### config.mk
export PLATFORM = asap7
export DESIGN_NAME = fpu_req_arbiter
export DESIGN_NICKNAME = d
export VERILOG_FILES = /design/src/rtl/fpu_req_arbiter.sv
export SDC_FILE = /design/constraint.sdc
export NUM_CORES = 1
export LEC_CHECK = 0
export BUFFER_PORTS_ARGS = -buffer_cell BUFx4_ASAP7_75t_R
export CORE_ASPECT_RATIO = 2
export CORE_MARGIN = 2
export CORE_UTILIZATION = 54
export CORNER = TC
export CTS_CLUSTER_DIAMETER = 40
export DETAILED_ROUTE_END_ITERATION = 7
export PLACE_DENSITY = 0.84
export REMOVE_ABC_BUFFERS = 1
export SLEW_MARGIN = 0
export SYNTH_ARGS = -nofsm -noshare
export SYNTH_HDL_FRONTEND = slang
export SYNTH_SLANG_ARGS = --single-unit
export TNS_END_PERCENT = 5
### constraint.sdc
# times in ps, capacitances in fF
create_clock -name Clk -period 430 [get_ports Clk]
set_input_delay 86 -clock Clk [delete_from_list [all_inputs] [get_ports Clk]]
set_output_delay 86 -clock Clk [all_outputs]
set_load 1 [all_outputs]
### src/rtl/fpu_req_arbiter.sv
// fpu_req_arbiter: four-requester round-robin front end for one shared FPU core.
// Optional build macro FPU_ARB_OPCHK_EN enables the illegal-opcode check
// (op > 3 answered directly with rsp_err=1, never issued to the core).
module fpu_req_arbiter (
    input  logic         Clk,
    input  logic         RstN,
    input  logic [3:0]   req_valid,
    output logic [3:0]   req_ready,
    input  logic [127:0] req_a,
    input  logic [127:0] req_b,
    input  logic [15:0]  req_op,
    output logic [31:0]  core_a,
    output logic [31:0]  core_b,
    output logic [3:0]   core_op,
    input  logic [31:0]  core_result,
    input  logic         core_exc,
    input  logic         core_ovf,
    input  logic         core_unf,
    output logic         rsp_valid,
    input  logic         rsp_ready,
    output logic [1:0]   rsp_id,
    output logic [31:0]  rsp_result,
    output logic         rsp_exc,
    output logic         rsp_ovf,
    output logic         rsp_unf,
    output logic         rsp_err
);

    localparam int unsigned N_REQ        = 4;
    localparam int unsigned DATA_W       = 32;
    localparam int unsigned OP_W         = 4;
    localparam logic [3:0]  OP_NOP       = 4'hF;
    localparam logic [3:0]  OP_MAX_LEGAL = 4'd3;

    typedef enum logic [1:0] {
        IDLE  = 2'd0,
        ISSUE = 2'd1,
        CAPT  = 2'd2,
        RESP  = 2'd3
    } state_t;

    state_t      state;
    logic [1:0]  last_grant;
    logic        grant_found;
    logic [1:0]  grant_idx;
    logic [1:0]  cand;
    logic [31:0] grant_a;
    logic [31:0] grant_b;
    logic [3:0]  grant_op;
    logic        grant_illegal;

    // Round-robin search starting one past the last winner; only offered in IDLE.
    always_comb begin
        grant_found = 1'b0;
        grant_idx   = last_grant;
        cand        = '0;
        req_ready   = '0;
        if (state == IDLE) begin
            for (int unsigned k = 1; k <= N_REQ; k++) begin
                cand = last_grant + 2'(k);
                if (!grant_found && req_valid[cand]) begin
                    grant_found = 1'b1;
                    grant_idx   = cand;
                end
            end
        end
        if (grant_found) begin
            req_ready[grant_idx] = 1'b1;
        end
    end

    // Winner's payload slices.
    always_comb begin
        grant_a  = req_a[DATA_W*grant_idx +: DATA_W];
        grant_b  = req_b[DATA_W*grant_idx +: DATA_W];
        grant_op = req_op[OP_W*grant_idx +: OP_W];
    end

`ifdef FPU_ARB_OPCHK_EN
    assign grant_illegal = (grant_op > OP_MAX_LEGAL);

    // Error flag is decided at accept and held through the response.
    always_ff @(posedge Clk or negedge RstN) begin
        if (!RstN) begin
            rsp_err <= 1'b0;
        end else if (state == IDLE && grant_found) begin
            rsp_err <= grant_illegal;
        end
    end
`else
    assign grant_illegal = 1'b0;
    assign rsp_err       = 1'b0;
`endif

    // Control FSM with registered core and response outputs.
    always_ff @(posedge Clk or negedge RstN) begin
        if (!RstN) begin
            state      <= IDLE;
            last_grant <= 2'd3;
            core_a     <= '0;
            core_b     <= '0;
            core_op    <= OP_NOP;
            rsp_valid  <= 1'b0;
            rsp_id     <= '0;
            rsp_result <= '0;
            rsp_exc    <= 1'b0;
            rsp_ovf    <= 1'b0;
            rsp_unf    <= 1'b0;
        end else begin
            case (state)
                IDLE: begin
                    if (grant_found) begin
                        last_grant <= grant_idx;
                        rsp_id     <= grant_idx;
                        if (grant_illegal) begin
                            rsp_result <= '0;
                            rsp_exc    <= 1'b0;
                            rsp_ovf    <= 1'b0;
                            rsp_unf    <= 1'b0;
                            rsp_valid  <= 1'b1;
                            state      <= RESP;
                        end else begin
                            core_a  <= grant_a;
                            core_b  <= grant_b;
                            core_op <= grant_op;
                            state   <= ISSUE;
                        end
                    end
                end
                ISSUE: begin
                    core_op <= OP_NOP;
                    state   <= CAPT;
                end
                CAPT: begin
                    rsp_result <= core_result;
                    rsp_exc    <= core_exc;
                    rsp_ovf    <= core_ovf;
                    rsp_unf    <= core_unf;
                    rsp_valid  <= 1'b1;
                    state      <= RESP;
                end
                RESP: begin
                    if (rsp_ready) begin
                        rsp_valid <= 1'b0;
                        state     <= IDLE;
                    end
                end
                default: begin
                    state <= IDLE;
                end
            endcase
        end
    end

endmodule

==> flow_summary.toml, run 1 <==
[final_layout]
diodes = 0
drive_above_1_share = 0.390
final_nets = 2132
n_fill_cell = 1652
area_growth_pct = 26.2
multiInputGateArea_um2 = 111
regArea_um2 = 41.7

[floorplanning]
die_w_um = 16.7
die_area_um2 = 492
num_rows = 93
dieHeight_um = 29.4
core_um2 = 317
initial_utilization = 0.551
ioPinCount = 425

[sta]
slew_headroom = -0.0146
fin_crit_sh = 1.04
worst_pin_slew_ps = 325
setup-violations-final = 12
clock.fmax_mhz = 2230
rsz0062_at_grt = "true"
clock_skew_ps = 5.51
worst_slack_ps = -18.0
fin_crit_ps = 448
hold_viol_final = 0
drv_slew = 14

[clock_network]
htree_levels = 3
clock_latency_ps = 61
root_buffer = "BUFx8"
cts.sinks = 110
clk_pin_slew_worst_paths_ps = 24
cts-buffers-inserted = 9
cts_tree = "done"
clock_tree.buffer_depth = 2

[place]
dp_hpwl_mm = 4.09
pre_cts_ws_ps = 19.9
io_buffers = 423
place.gp.congestion = 0.588

[synthesis]
ys.flop_type = "DFFASRHQNx1"
synthCells = 1434
syn_area_per_cell_um2 = 0.122
async_reset_ff_frac = 1.00
syn_area_um2 = 175
ys_seq_area_frac = 0.239
synth_seq_cells = 110
yosys_warnings = 1
ys_types = 33

[setup_path]
criticalPathCategory = "reg -> reg"
critPathCaptureType = "flip-flop"
critPathRequiredTime_ps = 485
cp.arrival_ps = 503
crit_fanout = 77
worstSetupStartpointType = "flip-flop"

[power]
peakVddDrop_uv = 8110
p_total_uw = 3080
power.density_nw_per_um2 = 14000
p_leak_uw = 0.175

[route]
final_antenna_net_count = 0
first_iter_violations = 596
wl_per_cell_um = 2.79
drc = 0
dr.pass1.iters = 4
num_vias = 16924
via_per_inst = 8.42
wirelength_mm = 5.61

[run_status]
status = "finished with violations"
violations = "slew limit, setup timing"

[global_route]
overflow = 0
grt_max_degree = 131
gr-usage-all-layers = 0.130
grt_pass1_wl_mm = 8.30
grt_pass1_vias = 15038

[min_path]
hold_class = "in -> async"

[job]
cap_violations = 0
==> cell usage in the layout (no fill, tap or decap), drive strengths merged <==
cell and count:
NAND2 140, OAI21 1, AO21 103, AOI21 1, OA22 1, AO22 1
OA21 4, XNOR2 1, OR2 2, AOI22 68, AO221 1, AND2 3
TIELO 1, OA31 1, OR4 71, DFFASRHQN 110, OA222 4, INV 123
OA221 64, BUF 481, OR3 70, OA211 137, OR5 2, TIEHI 110
AND4 277, NOR2 40, AO32 1, AND3 5
==> critical path, cell delays in order, from the launching register on <==
cell and delay, ps:
DFFASRHQNx1 71, BUFx6f 29, OR3x1 28, OA31x2 26
AND4x1 21, BUFx3 20, BUFx3 24, BUFx10 29
AND4x1 50, OR4x1 41, OA221x2 38
==> registers in the layout, summed over array words and instances (netlist names) <==
signal      count
rsp_id          2
core_op         4
rsp_ovf         1
last_grant      2
rsp_valid       1
rsp_result     32
state           2
core_a         32
core_b         32
rsp_unf         1
rsp_exc         1
==> cell type report <==
class	instances	share of cell area
Multi-Input combinational cell	998	0.503
Sequential cell	110	0.189
Clock buffer	11	0.00840
Tap cell	186	0.0246
Clock inverter	5	0.00232
Timing Repair Buffer	470	0.227
Tie cell	111	0.0220
Inverter	118	0.0238
==> timing repair <==
action | in CTS | in global routing
endpoints found under the setup margin | 4 | 55
gates cloned | 1 | 1
gates resized for setup | 8 | 4
pin swaps | 12 | 30
hold buffers | 0 | 0
setup buffers | 5 | 4
==> power breakdown <==
group	leakage [µW]	internal, µW	switching (µW)
registers	0.0198	540	72.0
clock network	0.00316	90.8	116
logic	0.152	1120	1140
==> synth_stat cells (2+ instances only) <==
master | count | area share
BUFx4f | 2 | 0.0013
OA221x2 | 64 | 0.085
AND3x1 | 5 | 0.0025
OA21x2 | 4 | 0.0023
NAND2x1 | 140 | 0.070
OA211x2 | 137 | 0.091
DFFASRHQNx1 | 110 | 0.24
INVx1 | 116 | 0.029
AOI22x1 | 68 | 0.057
OA222x2 | 4 | 0.0040
AND2x2 | 3 | 0.0015
BUFx12f | 5 | 0.0075
BUFx2 | 174 | 0.073
INVx2 | 2 | 0.00067
AND4x1 | 277 | 0.16
BUFx6f | 12 | 0.010
OR4x1 | 71 | 0.041
NOR2x1 | 40 | 0.020
OR5x1 | 2 | 0.0013
BUFx3 | 13 | 0.0065
OR2x2 | 2 | 0.0010
OR3x1 | 70 | 0.035
AO21x1 | 103 | 0.052
==> cells by family (layout without fill, tap and decap cells) <==
group	Yosys count	count (layout)	synth area share
flops	110	110	0.239
simple gates	610	610	0.335
buf+inv	324	604	0.128
compound gates	387	387	0.297
xor+xnor	1	1	0.000918
other cells	2	111	0.000501
==> layer usage <==
metal / up-vias / GRT usage / wire length, µm
M4: 231 / 0.0701 / 917
M5: 4 / 0.0627 / 396
M1: 6152 / - / -
M3: 1527 / 0.250 / 2620
M7: - / 0.00170 / 15
M6: 4 / 0 / 0
M2: 9006 / 0.259 / 1650
==> stage by stage <==
step,util,instances,hold WS (ps),instance area (µm²),setup TNS (ps)
after CTS,0.693,2006,49.9,220,-25.6
after detailed placement,0.682,1984,71.6,217,0
after floorplan,-,1337,59.3,162,-246563
final,0.695,2009,45.0,220,-110
after global routing,0.695,2009,45.4,220,-50.2
after global placement,0.682,1984,70.2,217,0
==> path summary, 6_finish.rpt <==
kind                                           start                    endpoint  slack [ps]  cells past startpoint
setup / recovery           last_grant[0]$_DFFE_PN1P_      core_b[20]$_DFFE_PN0P_         -18                     10
hold / removal                                  RstN       core_a[6]$_DFFE_PN0P_          45                      1
setup reg to reg           last_grant[0]$_DFFE_PN1P_      core_b[20]$_DFFE_PN0P_         -18                     10
hold reg to reg                rsp_valid$_DFFE_PN0P_       rsp_valid$_DFFE_PN0P_          70                      2
max in group asynchronous                       RstN      core_a[24]$_DFFE_PN0P_         245                      2
min in group Clk                     core_result[11]  rsp_result[11]$_DFFE_PN0P_          53                      2
(Power assumes the default switching activity.)
==> run 2: changes to the inputs <==
- CORE_UTILIZATION: 54 -> 49
- PLACE_DENSITY: 0.84 -> 0.8
- clock period: 430 -> 370 ps (I/O delays scaled with it)
==> run 2 against run 1 <==
Net effect: the run ends with setup timing unresolved; utilization is 4.4 points lower; worst hold slack worse by 28 ps; flip-flop and latch count stayed put; worst setup slack worse by 35 ps; non-clock buffer count is 53 higher; wire length is 5.4% higher; die area is 8.3% higher; combinational power is 23% higher; clock skew is 0.11 ps lower; global-route usage is 0.58 points lower; sequential power is 16% higher.
==> flow_summary.toml, run 2 (synthesized netlist as in run 1, its figures left out) <==
[floorplanning]
die_w_um = 17.4
ioPinCount = 425
initial_utilization = 0.497
num_rows = 98
dieHeight_um = 30.7
core_um2 = 351
die_area_um2 = 533

[global_route]
gr-usage-all-layers = 0.125
grt_max_degree = 246
grt_pass1_wl_mm = 8.54
overflow = 0
grt_pass1_vias = 15406

[setup_path]
critPathRequiredTime_ps = 296
r2r-end = "core_a[16]$_DFFE_PN0P_"
regToRegStartpoint = "last_grant[0]$_DFFE_PN1P_"
ff2ff_path_depth = 7
critPathCaptureType = "primary output"
cp.arrival_ps = 350
worstSetupStartpointType = "flip-flop"
crit_fanout = 7
criticalPathCategory = "reg -> out"
reg2reg_slack_ps = -37

[clock_network]
cts-buffers-inserted = 9
clock_tree.buffer_depth = 2
cts_tree = "done"
htree_levels = 3
clock_latency_ps = 61
clk_pin_slew_worst_paths_ps = 25
cts.sinks = 110
root_buffer = "BUFx8"

[route]
route.m3.wl_mm = 2.80
via_per_inst = 8.36
final_antenna_net_count = 0
wirelength_mm = 5.91
wl_m2_mm = 1.77
first_iter_violations = 631
wl_per_cell_um = 2.85
dr.pass1.iters = 4
drc = 0
num_vias = 17332
wl_m4_um = 931

[sta]
fin_crit_sh = 1.14
worst_slack_ps = -53.5
clock_skew_ps = 5.40
setup-violations-final = 68
fin_setup_tns_ps = -2031
hold_viol_final = 0
drv_slew = 0
slew_headroom = 0.260
hold_ws_ps = 17.0
worst_pin_slew_ps = 237
fin_crit_ps = 423
rsz0062_at_grt = "true"
clock.fmax_mhz = 2360

[place]
place_area_um2 = 223
place.gp.congestion = 0.573
io_buffers = 423
dp_hpwl_mm = 4.33

[final_layout]
final_nets = 2185
area_growth_pct = 30.9
diodes = 0
drive_above_1_share = 0.406
final_area_um2 = 229
final_common_cell = "BUFx4"
n_fill_cell = 1799
final_cell_mix = "BUFx4 (420), AND4x1 (277), NAND2x1 (140)"
final_util = 0.650
reg_top3 = "core_a x32, core_b x32, rsp_result x32"

[power]
peakVddDrop_uv = 7830
p_switching_uw = 1610
p_leak_uw = 0.188
power_frac_comb = 0.744
power.density_nw_per_um2 = 16400
pwr-share-clk = 0.067
swShare = 0.431
p_int_uw = 2130
power_frac_seq = 0.189

[run_status]
violations = "setup timing"
status = "finished with violations"

[job]
cap_violations = 0

[min_path]
hold_class = "in -> async"
run 2: cell types whose count changed in the layout (fill, tap and decap cells not counted), sizes merged:
| cell | previous run | this run |
|---|---|---|
| BUF | 481 | 532 |
| CKINVDC | 0 | 4 |
| INV | 123 | 121 |
run 2: cell type report:
cell class,count,area (µm²),share of cell area
clock inverters,7,1.63,0.00714
tie cells,111,4.86,0.0212
inverters,118,5.26,0.0230
flip-flops and latches,110,41.7,0.182
clock buffers,9,1.57,0.00689
repair buffers,523,57.3,0.251
well taps,196,5.72,0.0250
multi-input cells,998,111,0.484
run 2: through the flow:
stage                     power [µW]  cells  worst slack (ps)
final                           3740   2072             -53.5
after global routing            3870   2072             -66.0
after CTS                       3660   2065             -53.6
after detailed placement        3390   2043             -7.80
after global placement          3350   2043             -2.39
after floorplan                 2180   1337             -3368
run 2: power by group through the flow:
| stage | sequential (µW) | clock (µW) | combinational (µW) |
|---|---|---|---|
| after floorplan | 754 | 0 | 1420 |
| after global placement | 715 | 0 | 2630 |
| after detailed placement | 719 | 0 | 2670 |
| after CTS | 707 | 254 | 2700 |
| after global routing | 717 | 265 | 2890 |
| final | 707 | 252 | 2780 |
run 2: worst max-delay path: stages (launching register included):
cell	delay [ps]
DFFASRHQNx1	68
BUFx6f	28
OR3x1	28
OA31x2	27
AND4x1	22
NAND2x1	15
XNOR2x2	42
INVx2	12
AND3x1	28
BUFx4f	19
run 2: how the worst max path moves through the flow:
stage	depth (start not counted)	slack, ps	startpoint	to
floorplan	7	-3368	last_grant[0]$_DFFE_PN1P_	req_ready[1]
global placement	10	-2	last_grant[0]$_DFFE_PN1P_	core_b[22]$_DFFE_PN0P_
detailed placement	9	-8	req_valid[0]	core_b[15]$_DFFE_PN0P_
CTS	9	-54	last_grant[0]$_DFFE_PN1P_	req_ready[1]
global route	9	-66	last_grant[0]$_DFFE_PN1P_	req_ready[1]
finish	9	-53	last_grant[0]$_DFFE_PN1P_	req_ready[1]
run 2: metal layers:
metal,vias to the layer above,global-route usage,share of wire
M1,6258,-,-
M2,9284,0.248,0.30
M3,1546,0.245,0.47
M4,220,0.0644,0.16
M5,14,0.0555,0.070
M6,10,0,0.00051
M7,-,0,0
run 2: what timing repair did:
| action | 4_1_cts | 5_1_grt |
|---|---|---|
| hold buffers | 0 | 0 |
| pin swaps | 1 | 8 |
| gates cloned | 0 | 2 |
| gates resized for setup | 4 | 7 |
| setup endpoints to repair | 67 | 68 |
| setup buffers | 6 | 3 |
==> run 3: changes to the inputs <==
- REMOVE_ABC_BUFFERS: 1 -> not set
==> run 3 against run 2 <==
Net effect: the flow still finishes with violations (setup timing); total power hardly changed; register-to-register slack worse by 7 ps; cell count decreased by 0.14%.
==> flow_summary.toml, run 3 (synthesized netlist as in run 1, its figures left out) <==
[route]
final_antenna_net_count = 0
wl_per_cell_um = 2.96
num_vias = 17243
dr.pass1.iters = 4
wirelength_mm = 6.13
via_per_inst = 8.33
first_iter_violations = 621
drc = 0

[floorplanning]
ioPinCount = 425
die_area_um2 = 533
core_um2 = 351
dieHeight_um = 30.7
initial_utilization = 0.497
num_rows = 98
die_w_um = 17.4

[setup_path]
crit_fanout = 5
crit_path_cell_trace = "BUFx3 -> INVx8 -> AND4x1 -> NOR2x1 -> NAND2x2 -> XNOR2x2 -> INVx2 -> AND3x1 -> BUFx4f"
crit_slowest_cell = "DFFASRHQNx1"
ff2ff_path_depth = 6
worst_path_dominant_cell_family = "simple AND/OR/NAND/NOR gates"
cpPeakStageDelay_ps = 74
worstSetupStartpointType = "flip-flop"
startpoint = "last_grant[0]$_DFFE_PN1P_"
criticalPathCategory = "reg -> out"
reg2reg_slack_ps = -44
cp.arrival_ps = 354
path_buf_inv = 4
critPathCaptureType = "primary output"
cp-endpoint = "req_ready[1]"
crit_cells = 9
r2r-end = "core_b[27]$_DFFE_PN0P_"
regToRegStartpoint = "last_grant[0]$_DFFE_PN1P_"
critPathRequiredTime_ps = 296

[clock_network]
clock_tree.buffer_depth = 2
cts_hold_buf = 0
clock_latency_ps = 61
cts.sinks = 110
cts_tree = "done"
clk_pin_slew_worst_paths_ps = 25
root_buffer = "BUFx8"
cts-buffers-inserted = 9
htree_levels = 3

[global_route]
gr-usage-all-layers = 0.131
grt_pass1_vias = 15218
grtUsagem3 = 0.266
overflow = 0
grt_busiest_layer = "M3"
grtUsagem2 = 0.258
grt_max_degree = 117
grt_pass1_wl_mm = 8.81
grt_use_m4 = 0.0744

[power]
pwr-share-clk = 0.068
power_frac_comb = 0.744
swShare = 0.435
power.density_nw_per_um2 = 16300
peakVddDrop_uv = 7050
power_frac_seq = 0.189
p_switching_uw = 1630
p_int_uw = 2110
p_leak_uw = 0.191

[min_path]
hold_class = "in -> async"

[place]
dp_hpwl_mm = 4.63
place.gp.congestion = 0.594
io_buffers = 423
dp_cells = 2047

[final_layout]
reg_top3 = "core_a x32, core_b x32, rsp_result x32"
n_fill_cell = 1857
final_cell_count_no_fill = 2069
drive_above_1_share = 0.406
final_nets = 2182
final_common_cell = "BUFx4"
final_cell_mix = "BUFx4 (419), AND4x1 (276), NAND2x1 (139)"
regArea_um2 = 41.7
area_growth_pct = 31.0
diodes = 0
multiInputGateArea_um2 = 111

[sta]
clock_skew_ps = 4.76
worst_slack_ps = -57.6
hold_viol_final = 0
drv_slew = 0
rsz0062_at_grt = "true"
setup-violations-final = 72
slew_headroom = 0.247
clock.fmax_mhz = 2340
fin_crit_sh = 1.16
hold_ws_ps = 24.9
worst_pin_slew_ps = 241
fin_crit_ps = 428

[job]
cap_violations = 0

[run_status]
violations = "setup timing"
status = "finished with violations"
[run 3: power by group through the flow]
stage | clock network, µW | logic, µW | registers, µW
detailed placement | 0 | 2720 | 717
finish | 253 | 2780 | 706
global route | 263 | 2890 | 714
floorplan | 0 | 2070 | 713
global placement | 0 | 2680 | 715
CTS | 254 | 2750 | 707
[run 3: routing by layer]
layer	up-vias	routed length [µm]
M6	2	4
M1	6252	-
M7	-	0
M5	8	287
M2	9281	1830
M3	1526	2950
M4	174	1050
[run 3: cell type report]
cell class / instances / share of cell area
repair buffers: 520 / 0.252
inverters: 118 / 0.0232
clock buffers: 9 / 0.00688
well taps: 196 / 0.0250
flip-flops and latches: 110 / 0.182
clock inverters: 7 / 0.00631
multi-input cells: 998 / 0.484
tie cells: 111 / 0.0212
[run 3: what timing repair did]
item                       4_1_cts  5_1_grt
setup buffers                    4        1
setup endpoints to repair       25       72
pin swaps                        6       47
gates cloned                     1        0
resized for setup               25       22
[run 3: worst min path at each step]
stage | slack, ps | depth (start not counted) | endpoint
2_1_floorplan | 47 | 0 | core_op[0]$_DFFE_PN1P_
3_3_place_gp | 74 | 2 | rsp_id[1]$_DFFE_PN0P_
3_5_place_dp | 74 | 2 | rsp_id[1]$_DFFE_PN0P_
4_1_cts | 26 | 1 | rsp_result[21]$_DFFE_PN0P_
5_1_grt | 25 | 1 | rsp_result[21]$_DFFE_PN0P_
6_report | 25 | 1 | rsp_result[21]$_DFFE_PN0P_
[run 3: worst reg2reg max path, delay by kind of cell (launching register included)]
family | cells | stage delay [ps]
buffers and inverters | 3 | 96
AOI/OAI and AO/OA | 2 | 193
and+or+nand+nor | 1 | 46
DFF | 1 | 74
[run 3: stage by stage]
stage	util	setup TNS (ps)	total power, µW	setup slack, ps	area [µm²]
after floorplan	-	0	2790	1.36	180
after global placement	0.635	-497	3390	-19.5	223
after detailed placement	0.635	-671	3430	-23.4	223
after CTS	0.648	-734	3710	-59.6	228
after global routing	0.651	-1943	3860	-69.7	229
final	0.651	-1680	3740	-57.6	229
